**config.mk**
```make
export PLATFORM = ihp-sg13g2
export DESIGN_NAME = calc_driver_flat
export DESIGN_NICKNAME = d
export VERILOG_FILES = /design/src/rtl/calc_driver_if.sv /design/src/rtl/calc_driver.sv /design/src/flat_wrapper.sv
export SDC_FILE = /design/constraint.sdc
export NUM_CORES = 1
export LEC_CHECK = 0
export BUFFER_PORTS_ARGS = -buffer_cell sg13g2_buf_2
export CORE_AREA = 24 24 213 216
export CTS_CLUSTER_DIAMETER = 50
export CTS_CLUSTER_SIZE = 8
export DETAILED_ROUTE_END_ITERATION = 10
export DIE_AREA = 0 0 237 240
export MAX_ROUTING_LAYER = Metal4
export PLACE_DENSITY = 0.45
export SYNTH_ARGS = -nofsm -noshare
export SYNTH_HDL_FRONTEND = slang
export SYNTH_SLANG_ARGS = --single-unit
export TNS_END_PERCENT = 30
```
**constraint.sdc**
```tcl
create_clock -name clk -period 1.66 [get_ports clk]
set_input_delay 0.249 -clock clk [delete_from_list [all_inputs] [get_ports clk]]
set_output_delay 0.249 -clock clk [all_outputs]
set_load 0.005 [all_outputs]
```
**src/rtl/calc_driver_if.sv**
```systemverilog
// calc_driver_if: request handshake, calculator tx bus, result and counters.
// Ports (members): req_valid/req_ready/req_a/req_op/req_b request side;
// tx_valid/tx_data/calc_out calculator side; res_valid/result/expected/
// mismatch/txn_count/err_count result side. slave = driver, master = host.
interface calc_driver_if;
    logic        req_valid;
    logic        req_ready;
    logic [7:0]  req_a;
    logic [1:0]  req_op;
    logic [7:0]  req_b;
    logic        tx_valid;
    logic [7:0]  tx_data;
    logic [7:0]  calc_out;
    logic        res_valid;
    logic [7:0]  result;
    logic [7:0]  expected;
    logic        mismatch;
    logic [15:0] txn_count;
    logic [15:0] err_count;

    modport slave (
        input  req_valid, req_a, req_op, req_b, calc_out,
        output req_ready, tx_valid, tx_data, res_valid,
        output result, expected, mismatch, txn_count, err_count
    );

    modport master (
        output req_valid, req_a, req_op, req_b, calc_out,
        input  req_ready, tx_valid, tx_data, res_valid,
        input  result, expected, mismatch, txn_count, err_count
    );
endinterface

```
**src/rtl/calc_driver.sv**
```systemverilog
// calc_driver: serialises one {a, op, b} request into three beats for the
// 8-bit calculator, captures its out, compares with a reference, counts.
// Ports: clk, rst (sync, active-high), bus (calc_driver_if.slave).
// Parameter GAP (0..15): idle cycles after beat A and after beat OP.
module calc_driver #(
    parameter int unsigned GAP = 0
) (
    input logic          clk,
    input logic          rst,
    calc_driver_if.slave bus
);
    typedef enum logic [2:0] {
        IDLE, SEND_A, GAP_A, SEND_OP,
        GAP_OP, SEND_B, CAPTURE, DONE
    } state_t;

    localparam bit HAS_GAP = (GAP != 0);
    // Counter value loaded when a gap starts; the gap ends when it hits 0.
    localparam logic [3:0] GAP_LAST = HAS_GAP ? 4'(GAP - 1) : 4'd0;

    state_t      state_q, state_d;
    logic [7:0]  a_q, b_q, exp_q;
    logic [1:0]  op_q;
    logic [3:0]  gap_q;
    logic        tx_valid_q, tx_valid_d;
    logic [7:0]  tx_data_q, tx_data_d;
    logic        res_valid_q, res_valid_d;
    logic [7:0]  result_q, expected_q;
    logic        mismatch_q;
    logic [15:0] txn_q, err_q;
    logic        accept;

    function automatic logic [7:0] ref_result(
        input logic [7:0] a,
        input logic [1:0] op,
        input logic [7:0] b
    );
        logic [7:0] r;
        case (op)
            2'd0:    r = a + b;
            2'd1:    r = a - b;
            2'd2:    r = a * b;
            default: r = a * a;
        endcase
        return r;
    endfunction

    assign accept = (state_q == IDLE) && bus.req_valid;

    // State register
    always_ff @(posedge clk) begin
        if (rst) begin
            state_q <= IDLE;
        end else begin
            state_q <= state_d;
        end
    end

    // Next-state logic
    always_comb begin
        state_d = state_q;
        unique case (state_q)
            IDLE:    if (bus.req_valid) state_d = SEND_A;
            SEND_A:  state_d = HAS_GAP ? GAP_A : SEND_OP;
            GAP_A:   if (gap_q == 4'd0) state_d = SEND_OP;
            SEND_OP: state_d = HAS_GAP ? GAP_OP : SEND_B;
            GAP_OP:  if (gap_q == 4'd0) state_d = SEND_B;
            SEND_B:  state_d = CAPTURE;
            CAPTURE: state_d = DONE;
            DONE:    state_d = IDLE;
        endcase
    end

    // Output decode: values the registered outputs take next cycle.
    // SEND_A is only entered from IDLE, so req_a is still the live request.
    always_comb begin
        tx_valid_d  = 1'b0;
        tx_data_d   = tx_data_q;
        res_valid_d = 1'b0;
        case (state_d)
            SEND_A: begin
                tx_valid_d = 1'b1;
                tx_data_d  = bus.req_a;
            end
            SEND_OP: begin
                tx_valid_d = 1'b1;
                tx_data_d  = {6'b0, op_q};
            end
            SEND_B: begin
                tx_valid_d = 1'b1;
                tx_data_d  = b_q;
            end
            DONE:    res_valid_d = 1'b1;
            default: ;
        endcase
    end

    // Datapath and output registers
    always_ff @(posedge clk) begin
        if (rst) begin
            a_q         <= '0;
            b_q         <= '0;
            op_q        <= '0;
            exp_q       <= '0;
            gap_q       <= '0;
            tx_valid_q  <= 1'b0;
            tx_data_q   <= '0;
            res_valid_q <= 1'b0;
            result_q    <= '0;
            expected_q  <= '0;
            mismatch_q  <= 1'b0;
            txn_q       <= '0;
            err_q       <= '0;
        end else begin
            tx_valid_q  <= tx_valid_d;
            tx_data_q   <= tx_data_d;
            res_valid_q <= res_valid_d;
            if (accept) begin
                a_q   <= bus.req_a;
                op_q  <= bus.req_op;
                b_q   <= bus.req_b;
                exp_q <= ref_result(bus.req_a, bus.req_op, bus.req_b);
            end
            if (state_q == SEND_A || state_q == SEND_OP) begin
                gap_q <= GAP_LAST;
            end else if (gap_q != 4'd0) begin
                gap_q <= gap_q - 4'd1;
            end
            if (state_q == CAPTURE) begin
                result_q   <= bus.calc_out;
                expected_q <= exp_q;
                mismatch_q <= (bus.calc_out != exp_q);
            end
            if (state_q == DONE) begin
                txn_q <= txn_q + 16'd1;
                if (mismatch_q && err_q != 16'hFFFF) begin
                    err_q <= err_q + 16'd1;
                end
            end
        end
    end

    assign bus.req_ready = (state_q == IDLE);
    assign bus.tx_valid  = tx_valid_q;
    assign bus.tx_data   = tx_data_q;
    assign bus.res_valid = res_valid_q;
    assign bus.result    = result_q;
    assign bus.expected  = expected_q;
    assign bus.mismatch  = mismatch_q;
    assign bus.txn_count = txn_q;
    assign bus.err_count = err_q;
endmodule

```
**src/flat_wrapper.sv**
```systemverilog
// flat-port wrapper written by rule: the top's interface ports become plain ports
module calc_driver_flat 
#(
    parameter int unsigned GAP = 0
)
  (clk, rst, bus_req_valid, bus_req_a, bus_req_op, bus_req_b, bus_calc_out, bus_req_ready, bus_tx_valid, bus_tx_data, bus_res_valid, bus_result, bus_expected, bus_mismatch, bus_txn_count, bus_err_count);
  calc_driver_if bus_i ();
  input logic clk;
  input logic rst;
  input wire logic [$bits(bus_i.req_valid)-1:0] bus_req_valid;
  input wire logic [$bits(bus_i.req_a)-1:0] bus_req_a;
  input wire logic [$bits(bus_i.req_op)-1:0] bus_req_op;
  input wire logic [$bits(bus_i.req_b)-1:0] bus_req_b;
  input wire logic [$bits(bus_i.calc_out)-1:0] bus_calc_out;
  output wire logic [$bits(bus_i.req_ready)-1:0] bus_req_ready;
  output wire logic [$bits(bus_i.tx_valid)-1:0] bus_tx_valid;
  output wire logic [$bits(bus_i.tx_data)-1:0] bus_tx_data;
  output wire logic [$bits(bus_i.res_valid)-1:0] bus_res_valid;
  output wire logic [$bits(bus_i.result)-1:0] bus_result;
  output wire logic [$bits(bus_i.expected)-1:0] bus_expected;
  output wire logic [$bits(bus_i.mismatch)-1:0] bus_mismatch;
  output wire logic [$bits(bus_i.txn_count)-1:0] bus_txn_count;
  output wire logic [$bits(bus_i.err_count)-1:0] bus_err_count;
  assign bus_i.req_valid = bus_req_valid;
  assign bus_i.req_a = bus_req_a;
  assign bus_i.req_op = bus_req_op;
  assign bus_i.req_b = bus_req_b;
  assign bus_i.calc_out = bus_calc_out;
  assign bus_req_ready = bus_i.req_ready;
  assign bus_tx_valid = bus_i.tx_valid;
  assign bus_tx_data = bus_i.tx_data;
  assign bus_res_valid = bus_i.res_valid;
  assign bus_result = bus_i.result;
  assign bus_expected = bus_i.expected;
  assign bus_mismatch = bus_i.mismatch;
  assign bus_txn_count = bus_i.txn_count;
  assign bus_err_count = bus_i.err_count;
  calc_driver #(.GAP(GAP)) u_core (.clk(clk), .rst(rst), .bus(bus_i));
endmodule
```
==> impl_metrics.py, run 1 <==
metrics = {
    "layout": {
        "fin_nets": 1102,
        "layout-drive-gt1-share": 0.1293,
        "final_area_um2": 13760,
        "diodes": 0,
        "layout.cells.non_filler": 1083,
        "area_growth_pct": 30.33,
    },
    "global_routing": {
        "grt_util_metal3": 0.09277,
        "grt_max_degree": 17,
        "grtUsageTotal": 0.07738,
        "metal4_usage": 0,
        "antenna_found_initial": 0,
        "grt_pass1_vias": 5937,
        "grt_pass1_wl_um": 37480,
        "grt.busiest_layer": "Metal2",
        "metal2_usage": 0.1356,
        "grt-ovfl-total": 0,
    },
    "floorplan": {
        "core_um2": 35650,
        "row_count": 50,
        "dieHeight_um": 240,
        "io_pins": 89,
        "tap_cells": 0,
        "start_util": 0.2960,
        "die_w_um": 237,
        "die_area_um2": 56880,
    },
    "power": {
        "p_per_area_nw_per_um2": 489.5,
        "peakVddDrop_mv": 6.420,
        "p_leak_uw": 1.416,
    },
    "worst_setup_path": {
        "cp_data_required_time_ns": 1.84,
        "critical_path_class": "primary input to flop",
        "rrSetupSlack_ns": 0.12,
        "critPathMaxFanout": 4,
        "end_kind": "flop",
        "worstSetupStartpoint": "bus_req_a[0]",
        "timing.rr.start": "u_core.state_q[0]$_SDFF_PP0_",
        "crit_arrival_ns": 1.76,
        "start_kind": "primary input",
    },
    "clock_tree": {
        "clk_latency_ns": 0.30,
        "cts_tree": "done",
        "cts_made_buffers": 17,
        "path_clk_slew_ns": 0.03,
        "cts_hold_buf": 0,
        "htreeDepth": 4,
        "cts_sinks": 84,
        "max-clock-path-buffers": 2,
        "root_buffer": "buf_8",
    },
    "synth": {
        "post-synth-top-count-cell": "nand2_1",
        "synth_warnings": 1,
        "synthTopCellsByArea": "dfrbpq_1 39%, xnor2_1 9.8%, nand2_1 8.7%, a21oi_1 5.7%, o21ai_1 5.2%",
        "syn_area_per_cell_um2": 14.09,
        "ys_ff_latch": 84,
        "synth.top_cells.by_count": "127 x nand2_1, 84 x dfrbpq_1, 74 x nor2_1",
        "yosysSeqAreaShare": 0.3899,
        "synth_top_cell_area_share": 0.3899,
        "ys.flop_type": "dfrbpq_1",
        "synthCells": 749,
        "synth_cell_type_count": 36,
        "synth_top_area_cell": "dfrbpq_1",
        "syn_area_um2": 10550,
    },
    "run_status": {
        "status": "finished, violations left",
        "failed_checks": "max-fanout violations",
    },
    "sta": {
        "hold_viol": 0,
        "setup_violations": 0,
        "rsz0062_at_grt": "yes",
        "worst_slew_pin_slew_ns": 0.4091,
        "fin_crit_ns": 1.581,
        "final_max_slew_viol_count": 0,
        "period_share": 0.9522,
        "skew_ns": 0.01415,
        "drv_fanout": 1,
        "holdWs_ns": 0.1281,
        "max_freq_mhz": 632.7,
        "relSlewSlack": 0.8368,
    },
    "routing": {
        "drt_iter0_drc": 205,
        "drc": 0,
        "vias_per_cell": 5.135,
        "wirelength_um": 23770,
        "dr_total_vias": 5561,
        "first_pass_iters": 4,
        "drt.antenna.violating_nets": 0,
        "avgRoutedWirePerCell_um": 21.95,
    },
    "flow_run": {
        "drv_cap": 0,
    },
    "placement": {
        "port_buffers": 88,
        "dpl-instance-area_um2": 12880,
        "placed_cells": 1051,
        "gp_congestion": 0.6160,
        "hpwlAfterDp_um": 19680,
    },
    "worst_hold_path": {
        "hp-class": "primary input to flop",
        "hp-start": "bus_calc_out[1]",
    },
}
[final cells by class]
| type | instances | area (µm²) |
|---|---|---|
| fillers | 2382 | 21900 |
| flip-flops and latches | 84 | 4115 |
| tie cells | 84 | 609.6 |
| inverters | 20 | 108.9 |
| repair buffers | 280 | 2319 |
| clock inverters | 12 | 65.32 |
| multi-input cells | 586 | 5788 |
| clock buffers | 17 | 749.3 |
[worst max-delay path, stage by stage]
cell,delay (ns)
buf_2,0.08
buf_1,0.09
nand4_1,0.13
o21ai_1,0.10
xnor2_1,0.20
and3_2,0.21
buf_2,0.10
nor3_1,0.04
a221oi_1,0.11
o21ai_1,0.09
xnor2_1,0.12
xnor2_1,0.12
nor2_1,0.05
o21ai_1,0.08
[what timing repair did]
item                                    in CTS  in global routing
gates resized for setup                      0                 10
setup buffers                                0                  3
endpoints found under the setup margin       1                  4
pin swaps                                    1                 10
[state kept, by name, indices dropped and copies added (netlist names)]
| register | count |
|---|---|
| u_core.b_q | 8 |
| u_core.bus.err_count | 16 |
| u_core.bus.expected | 8 |
| u_core.bus.mismatch | 1 |
| u_core.bus.res_valid | 1 |
| u_core.bus.result | 8 |
| u_core.bus.tx_data | 8 |
| u_core.bus.tx_valid | 1 |
| u_core.bus.txn_count | 16 |
| u_core.exp_q | 8 |
| u_core.gap_q | 4 |
| u_core.op_q | 2 |
| u_core.state_q | 3 |
[layer usage]
metal	wire length, µm	part of all wire	vias to the layer above
Metal4	154	0.0065	0
Metal2	12650	0.53	2406
Metal3	10970	0.46	28
Metal5	0	0	-
Metal1	-	-	3127
[where the power goes]
| part | switching (µW) | internal, µW | total (µW) |
|---|---|---|---|
| sequential | 86.7 | 3040 | 3120 |
| combinational | 849 | 619 | 1470 |
| clock | 677 | 1460 | 2140 |
[through the flow]
| stage | worst slack, ns | power, µW | utilization | TNS [ns] |
|---|---|---|---|---|
| 5_1_grt | -0.003993 | 7093 | 0.3858 | -0.003993 |
| 3_3_place_gp | -0.3296 | 4636 | 0.3613 | -1.106 |
| 3_5_place_dp | -0.3153 | 4633 | 0.3613 | -1.081 |
| 4_1_cts | 0.001448 | 6806 | 0.3842 | 0 |
| 6_report | 0.07935 | 6733 | 0.3858 | 0 |
| 2_1_floorplan | -0.1235 | 4134 | - | -0.4559 |
[path summary, 6_finish.rpt]
kind                                                end  cells past startpoint
setup / recovery           u_core.exp_q[7]$_SDFFE_PP0P_                     14
hold / removal        u_core.bus.result[1]$_SDFFE_PP0P_                      3
setup reg to reg  u_core.bus.txn_count[15]$_SDFFE_PP0P_                     11
hold reg to reg       u_core.bus.result[3]$_SDFFE_PP0P_                      2
[kinds of logic (layout without fill, tap and decap cells)]
kind of cell | Yosys count | count (layout) | synth area share
and+or+nand+nor | 318 | 318 | 0.2496
buffers and inverters | 78 | 329 | 0.06172
xor gates and xnor gates | 103 | 103 | 0.1417
AOI/OAI and AO/OA | 157 | 157 | 0.1426
muxes | 8 | 8 | 0.01375
other | 1 | 84 | 0.0006877
DFF | 84 | 84 | 0.3899
[cells in the final DEF (no fill, tap or decap), types with 60 or more instances in the layout]
cell type  instances
buf_1            169
nand2_1          125
buf_2            102
dfrbpq_1          84
tiehi             84
nor2_1            74
xnor2_1           71
a21oi_1           66
o21ai_1           60
No activity file was read; power rests on OpenSTA's default activity.
==> run 2, diff against run 1 <==
--- a/config.mk
+++ b/config.mk
@@ -6,13 +6,16 @@
 export NUM_CORES = 1
 export LEC_CHECK = 0
 export BUFFER_PORTS_ARGS = -buffer_cell sg13g2_buf_2
+export CELL_PAD_IN_SITES_DETAIL_PLACEMENT = 0
+export CELL_PAD_IN_SITES_GLOBAL_PLACEMENT = 1
 export CORE_AREA = 24 24 213 216
+export CTS_BUF_LIST = sg13g2_buf_8
 export CTS_CLUSTER_DIAMETER = 50
 export CTS_CLUSTER_SIZE = 8
 export DETAILED_ROUTE_END_ITERATION = 10
 export DIE_AREA = 0 0 237 240
 export MAX_ROUTING_LAYER = Metal4
-export PLACE_DENSITY = 0.45
+export PLACE_DENSITY = 0.56
 export SYNTH_ARGS = -nofsm -noshare
 export SYNTH_HDL_FRONTEND = slang
 export SYNTH_SLANG_ARGS = --single-unit
==> run 2 against run 1 <==
Effect of this change: the run still ends with max-fanout violations unresolved; power fell by 11%; fmax down 0.62%; first-iteration DRC count shrank 2.0%; worst setup slack got worse by 0.0098 ns; die area did not move; global-route usage about the same; register-to-register slack barely moved; via count increased by 0.86%; cell area fell by 0.41%; wire length is 2.5% higher; hold slack improved by 0.061 ns; clock skew shrank 0.0054 ns; critical path type unchanged; largest cell class unchanged; largest power group unchanged.
==> impl_metrics.py, run 2 (synthesized netlist as in run 1, its figures left out) <==
metrics = {
    "run_status": {
        "status": "finished, violations left",
        "failed_checks": "max-fanout violations",
    },
    "sta": {
        "hold_viol": 0,
        "period_share": 0.9581,
        "drv_fanout": 1,
        "rsz0062_at_grt": "yes",
        "setup_violations": 0,
        "finalSetupTns_ns": 0,
        "fin_crit_ns": 1.590,
        "skew_ns": 0.008735,
        "final_max_slew_viol_count": 0,
        "holdWs_ns": 0.1892,
        "max_freq_mhz": 628.8,
        "worst_slew_pin_slew_ns": 0.4172,
        "relSlewSlack": 0.8336,
    },
    "global_routing": {
        "grt-ovfl-total": 0,
        "grt_pass1_vias": 5774,
        "grt_pass1_wl_um": 37330,
        "grtUsageTotal": 0.07782,
        "grt_max_degree": 17,
        "antenna_found_initial": 0,
    },
    "floorplan": {
        "io_pins": 89,
        "core_um2": 35650,
        "tap_cells": 0,
        "die_area_um2": 56880,
        "dieHeight_um": 240,
        "start_util": 0.2960,
        "row_count": 50,
        "die_w_um": 237,
    },
    "routing": {
        "drt.antenna.violating_nets": 0,
        "first_pass_iters": 4,
        "wirelength_um": 24350,
        "dr_total_vias": 5609,
        "avgRoutedWirePerCell_um": 22.38,
        "drc": 0,
        "drt_iter0_drc": 201,
        "vias_per_cell": 5.155,
    },
    "layout": {
        "fin_nets": 1107,
        "utilization": 0.3842,
        "layout-drive-gt1-share": 0.1461,
        "fillers": 2398,
        "diodes": 0,
        "final_common_cell": "buf_1",
        "regArea_um2": 4115,
        "layout_common_cells": "166 x buf_1, 121 x nand2_1, 98 x buf_2",
        "multi_input_area_um2": 5841,
        "area_growth_pct": 29.79,
    },
    "worst_setup_path": {
        "crit_buf_inv": 2,
        "start_kind": "primary input",
        "critPathTopFamily": "simple AND/OR/NAND/NOR gates",
        "worst_path_most_repeated_cell": "o21ai_1",
        "crit_arrival_ns": 1.70,
        "critical_path_class": "primary input to flop",
        "end_kind": "flop",
        "slowest_stage": "and4_1",
        "crit_path_cell_trace": "buf_4 > nand4_1 > buf_4 > and4_1 > o21ai_1 > and4_1 > o21ai_1 > a221oi_1 > and2_1 > o21ai_1 > xnor2_1 > nor2_1 > o21ai_1",
        "critPathMaxFanout": 7,
        "max_stage_delay_ns": 0.19,
        "cp_data_required_time_ns": 1.77,
    },
    "placement": {
        "port_buffers": 88,
        "hpwlAfterDp_um": 20040,
        "gp_congestion": 0.6234,
    },
    "clock_tree": {
        "cts_made_buffers": 17,
        "root_buffer": "buf_8",
        "cts_hold_buf": 0,
        "path_clk_slew_ns": 0.03,
        "clk_latency_ns": 0.23,
        "max-clock-path-buffers": 2,
        "cts_sinks": 84,
        "htreeDepth": 4,
        "cts_tree": "done",
    },
    "flow_run": {
        "drv_cap": 0,
    },
    "power": {
        "p_per_area_nw_per_um2": 435.4,
        "finalPower_uw": 5965,
        "peakVddDrop_mv": 12.35,
        "p_leak_uw": 1.414,
    },
    "worst_hold_path": {
        "hp-class": "primary input to flop",
    },
}
==> run 2: power by group <==
group | internal, µW | switching [µW]
registers | 3030 | 80.7
clock network | 768 | 569
logic | 653 | 859
==> run 2: area by class of cell <==
cell class	instances	share of cell area
Multi-Input combinational cell	586	0.4264
Sequential cell	84	0.3004
Timing Repair Buffer	285	0.1866
Tie cell	84	0.04450
Clock buffer	17	0.02927
Inverter	20	0.008079
Clock inverter	12	0.004768
==> run 2: routing by layer <==
layer | global-route usage | wire (µm) | up-vias
Metal1 | - | - | 3137
Metal2 | 0.1379 | 13350 | 2435
Metal3 | 0.09204 | 10790 | 37
Metal4 | 0 | 212 | 0
Metal5 | - | 0 | -
==> run 2: per-stage QoR <==
step | cell area [µm²] | setup WS (ns) | cells
after floorplan | 11160 | -0.1235 | 832
after global placement | 12820 | -0.2913 | 1045
after detailed placement | 12820 | -0.2754 | 1045
after CTS | 13330 | 0.0007109 | 1075
after global routing | 13700 | -0.02207 | 1088
final | 13700 | 0.06955 | 1088
==> run 2: worst paths after layout <==
check | startpoint | end | slack, ns | depth (start not counted)
worst min-delay path | rst | u_core.state_q[0]$_SDFF_PP0_ | 0.19 | 2
worst max register to register | u_core.state_q[1]$_SDFF_PP0_ | u_core.bus.txn_count[15]$_SDFFE_PP0P_ | 0.11 | 11
worst max-delay path | bus_req_a[1] | u_core.exp_q[7]$_SDFFE_PP0P_ | 0.07 | 13
worst min register to register | u_core.b_q[7]$_SDFFE_PP0P_ | u_core.bus.tx_data[7]$_SDFFE_PP0P_ | 0.29 | 2
==> run 2: what timing repair did <==
action,CTS,global route
endpoints found under the setup margin,2,8
setup buffers,1,13
gates resized for setup,6,40
cloned,0,0
pin swaps,7,34
==> run 2: worst register-to-register path, delay by kind of cell (launching register included) <==
family	cells	stage delay (ns)
xor+xnor	1	0.12
simple gates	10	1.14
flops	1	0.18
==> run 3, diff against run 2 <==
--- a/config.mk
+++ b/config.mk
@@ -5,17 +5,18 @@
 export SDC_FILE = /design/constraint.sdc
 export NUM_CORES = 1
 export LEC_CHECK = 0
+export ABC_AREA = 1
 export BUFFER_PORTS_ARGS = -buffer_cell sg13g2_buf_2
 export CELL_PAD_IN_SITES_DETAIL_PLACEMENT = 0
 export CELL_PAD_IN_SITES_GLOBAL_PLACEMENT = 1
-export CORE_AREA = 24 24 213 216
-export CTS_BUF_LIST = sg13g2_buf_8
+export CORE_AREA = 24 24 209 212
+export CTS_BUF_LIST = sg13g2_buf_4 sg13g2_buf_8
 export CTS_CLUSTER_DIAMETER = 50
 export CTS_CLUSTER_SIZE = 8
 export DETAILED_ROUTE_END_ITERATION = 10
-export DIE_AREA = 0 0 237 240
+export DIE_AREA = 0 0 233 236
 export MAX_ROUTING_LAYER = Metal4
-export PLACE_DENSITY = 0.56
+export PLACE_DENSITY = 0.57
 export SYNTH_ARGS = -nofsm -noshare
 export SYNTH_HDL_FRONTEND = slang
 export SYNTH_SLANG_ARGS = --single-unit
==> run 3 against run 2 <==
Effect of this change: the run ends with max-fanout violations, negative setup slack unresolved; sequential power hardly changed; hold slack better by 0.0096 ns; flip-flop and latch count stayed put; power is 4.4% lower; fmax is 6.6% lower; cell area is 1.6% higher; critical path depth is 14 higher; largest cell class unchanged.
==> impl_metrics.py, run 3 <==
metrics = {
    "global_routing": {
        "grt_pass1_wl_um": 37540,
        "antenna_found_initial": 0,
        "grt_max_degree": 17,
        "grt_pass1_vias": 6076,
        "grtUsageTotal": 0.08185,
        "grt-ovfl-total": 0,
    },
    "layout": {
        "area_growth_pct": 37.10,
        "layout-drive-gt1-share": 0.2022,
        "diodes": 0,
        "layout_common_cells": "216 x buf_1, 110 x buf_2, 100 x nand2_1",
        "fin_nets": 1201,
        "final_common_cell": "buf_1",
    },
    "power": {
        "p_per_area_nw_per_um2": 409.7,
        "peakVddDrop_mv": 10.69,
        "finalPower_uw": 5703,
        "p_leak_uw": 1.311,
    },
    "synth": {
        "synth_cell_type_count": 30,
        "ys.flop_type": "dfrbpq_1",
        "yosysSeqAreaShare": 0.4053,
        "synth_warnings": 1,
        "synthCells": 763,
        "synthTopCellsByArea": "dfrbpq_1 41%, nand2_1 8.6%, a21oi_1 6.4%, xnor2_1 6.0%, o21ai_1 5.6%",
        "syn_area_um2": 10150,
        "ys_ff_latch": 84,
        "synth_mux_area_frac": 0,
        "synth_compound_area_frac": 0.1386,
        "post-synth-top-count-cell": "nand2_1",
        "synth_top_cell_area_share": 0.4053,
        "synth_comb_area_leader": "simple AND/OR/NAND/NOR gates",
        "synth_simple_gate_area_frac": 0.2761,
        "synth_top_area_cell": "dfrbpq_1",
        "syn_area_per_cell_um2": 13.31,
        "synth.top_cells.by_count": "120 x nand2_1, 86 x inv_1, 84 x dfrbpq_1",
        "synth_xor_area_frac": 0.09007,
    },
    "worst_setup_path": {
        "worstSetupStartpoint": "u_core.state_q[1]$_SDFF_PP0_",
        "crit_arrival_ns": 1.82,
        "worst_path_most_repeated_cell": "nand2_2",
        "critPathTopFamily": "simple AND/OR/NAND/NOR gates",
        "end_kind": "flop",
        "critical_path_class": "flop to flop",
        "slowest_stage": "dfrbpq_2",
        "max_stage_delay_ns": 0.19,
        "start_kind": "flop",
        "timing.rr.start": "u_core.state_q[1]$_SDFF_PP0_",
        "critPathMaxFanout": 3,
        "crit_buf_inv": 9,
        "cp_data_required_time_ns": 1.78,
    },
    "clock_tree": {
        "cts_tree": "done",
        "cts_sinks": 84,
        "root_buffer": "buf_8",
        "clk_latency_ns": 0.24,
        "cts_hold_buf": 0,
        "cts_made_buffers": 17,
        "htreeDepth": 4,
        "path_clk_slew_ns": 0.03,
        "max-clock-path-buffers": 2,
    },
    "sta": {
        "finalSetupTns_ns": -0.1890,
        "fin_crit_ns": 1.702,
        "skew_ns": 0.01915,
        "hold_viol": 0,
        "worst_slew_pin_slew_ns": 0.2517,
        "rsz0062_at_grt": "yes",
        "layout_setup_ws_ns": -0.04231,
        "final_max_slew_viol_count": 0,
        "max_freq_mhz": 587.4,
        "period_share": 1.025,
        "relSlewSlack": 0.8996,
        "drv_fanout": 1,
        "setup_violations": 9,
    },
    "run_status": {
        "failed_checks": "max-fanout violations, negative setup slack",
        "status": "finished, violations left",
    },
    "floorplan": {
        "tap_cells": 0,
        "io_pins": 89,
        "dieHeight_um": 236,
        "start_util": 0.2966,
        "row_count": 49,
        "die_area_um2": 54990,
        "core_um2": 34230,
        "die_w_um": 233,
    },
    "routing": {
        "vias_per_cell": 4.910,
        "drc": 0,
        "avgRoutedWirePerCell_um": 20.43,
        "wirelength_um": 24150,
        "dr_total_vias": 5804,
        "first_pass_iters": 4,
        "drt.antenna.violating_nets": 0,
        "drt_iter0_drc": 161,
    },
    "worst_hold_path": {
        "hp-class": "primary input to flop",
        "hp-start": "bus_calc_out[1]",
    },
    "flow_run": {
        "drv_cap": 0,
    },
    "placement": {
        "gp_congestion": 0.6387,
        "hpwlAfterDp_um": 19790,
        "port_buffers": 88,
    },
}
==> run 3: cell types whose count changed in the layout (fill, tap and decap cells not counted), moves of 10 or more <==
| cell | change |
|---|---|
| a22oi_1 | -11 |
| buf_1 | +50 |
| buf_2 | +12 |
| inv_1 | +58 |
| inv_2 | +11 |
| nand2_1 | -21 |
| nand2_2 | +33 |
| nand3_1 | +17 |
| nor2_1 | -11 |
| nor2b_2 | +11 |
| nor3_1 | +12 |
| or2_1 | -10 |
| xnor2_1 | -29 |
| xor2_1 | -11 |
==> run 3: cell families (layout without fill, tap and decap cells) <==
group,after synthesis,after routing
buffers and inverters,127,463
and+or+nand+nor,338,338
DFF,84,84
AOI/OAI and AO/OA,150,150
other,1,84
xor gates and xnor gates,63,63
==> run 3: final timing paths <==
path / end / depth (start not counted) / slack (ns)
hold / removal: u_core.bus.result[1]$_SDFFE_PP0P_ / 3 / 0.20
hold reg to reg: u_core.b_q[7]$_SDFFE_PP0P_ / 2 / 0.29
setup / recovery: u_core.bus.txn_count[14]$_SDFFE_PP0P_ / 27 / -0.04
setup reg to reg: u_core.bus.txn_count[14]$_SDFFE_PP0P_ / 27 / -0.04
==> run 3: power by group <==
group | total [µW] | switching, µW | internal [µW]
clock network | 1340 | 570 | 767
logic | 1290 | 735 | 553
registers | 3080 | 74.0 | 3000
total | 5700 | 1380 | 4320
==> run 3: layer usage <==
metal | routed length [µm] | up-vias | track usage
Metal5 | 0 | - | -
Metal4 | 161 | 0 | 0
Metal3 | 10230 | 32 | 0.09474
Metal2 | 13760 | 2501 | 0.1470
Metal1 | - | 3271 | -
==> run 3: final cells by class <==
cell class / instances / area, µm²
clock buffer: 17 / 401.0
tie: 84 / 609.6
timing repair buffer: 337 / 2807
sequential: 84 / 4124
clock inverter: 12 / 65.32
inverter: 97 / 593.3
multi-input combinational: 551 / 5320
fill: 2307 / 20310
==> run 3: per-stage QoR <==
| stage | instance area [µm²] | hold slack, ns | instances | utilization | setup slack (ns) |
|---|---|---|---|---|---|
| finish | 13920 | 0.1988 | 1182 | 0.4067 | -0.04231 |
| global route | 13920 | 0.1750 | 1182 | 0.4067 | -0.2187 |
| CTS | 13610 | 0.1749 | 1173 | 0.3976 | -0.04152 |
| detailed placement | 12820 | 0.2811 | 1112 | 0.3747 | -0.3893 |
| global placement | 12820 | 0.2794 | 1112 | 0.3747 | -0.3854 |
| floorplan | 10760 | 0.2653 | 846 | - | -0.02141 |
==> run 3: timing repair <==
| action | in CTS | in global routing |
|---|---|---|
| setup endpoints to repair | 17 | 54 |
| setup buffers | 32 | 9 |
| cloned | 0 | 0 |
| gates resized for setup | 25 | 58 |
| pin swaps | 9 | 31 |
==> run 3: worst reg2reg max path, stage delays in order, from the launching register on <==
cell,delay [ns]
dfrbpq_2,0.19
nand2_2,0.06
nor2_2,0.07
inv_2,0.04
nor2b_2,0.07
nand2_2,0.06
inv_2,0.04
nand2_2,0.05
inv_4,0.03
nand2_2,0.05
inv_4,0.03
nand2_2,0.05
inv_4,0.03
nand2_2,0.05
inv_4,0.03
nand2_2,0.05
inv_4,0.03
nand2_2,0.05
nor2b_2,0.06
nand2_2,0.06
nor2b_2,0.07
nand2_2,0.06
nor2b_2,0.06
nand2_2,0.06
nor2b_2,0.07
buf_1,0.08
buf_1,0.06
nor3_1,0.03
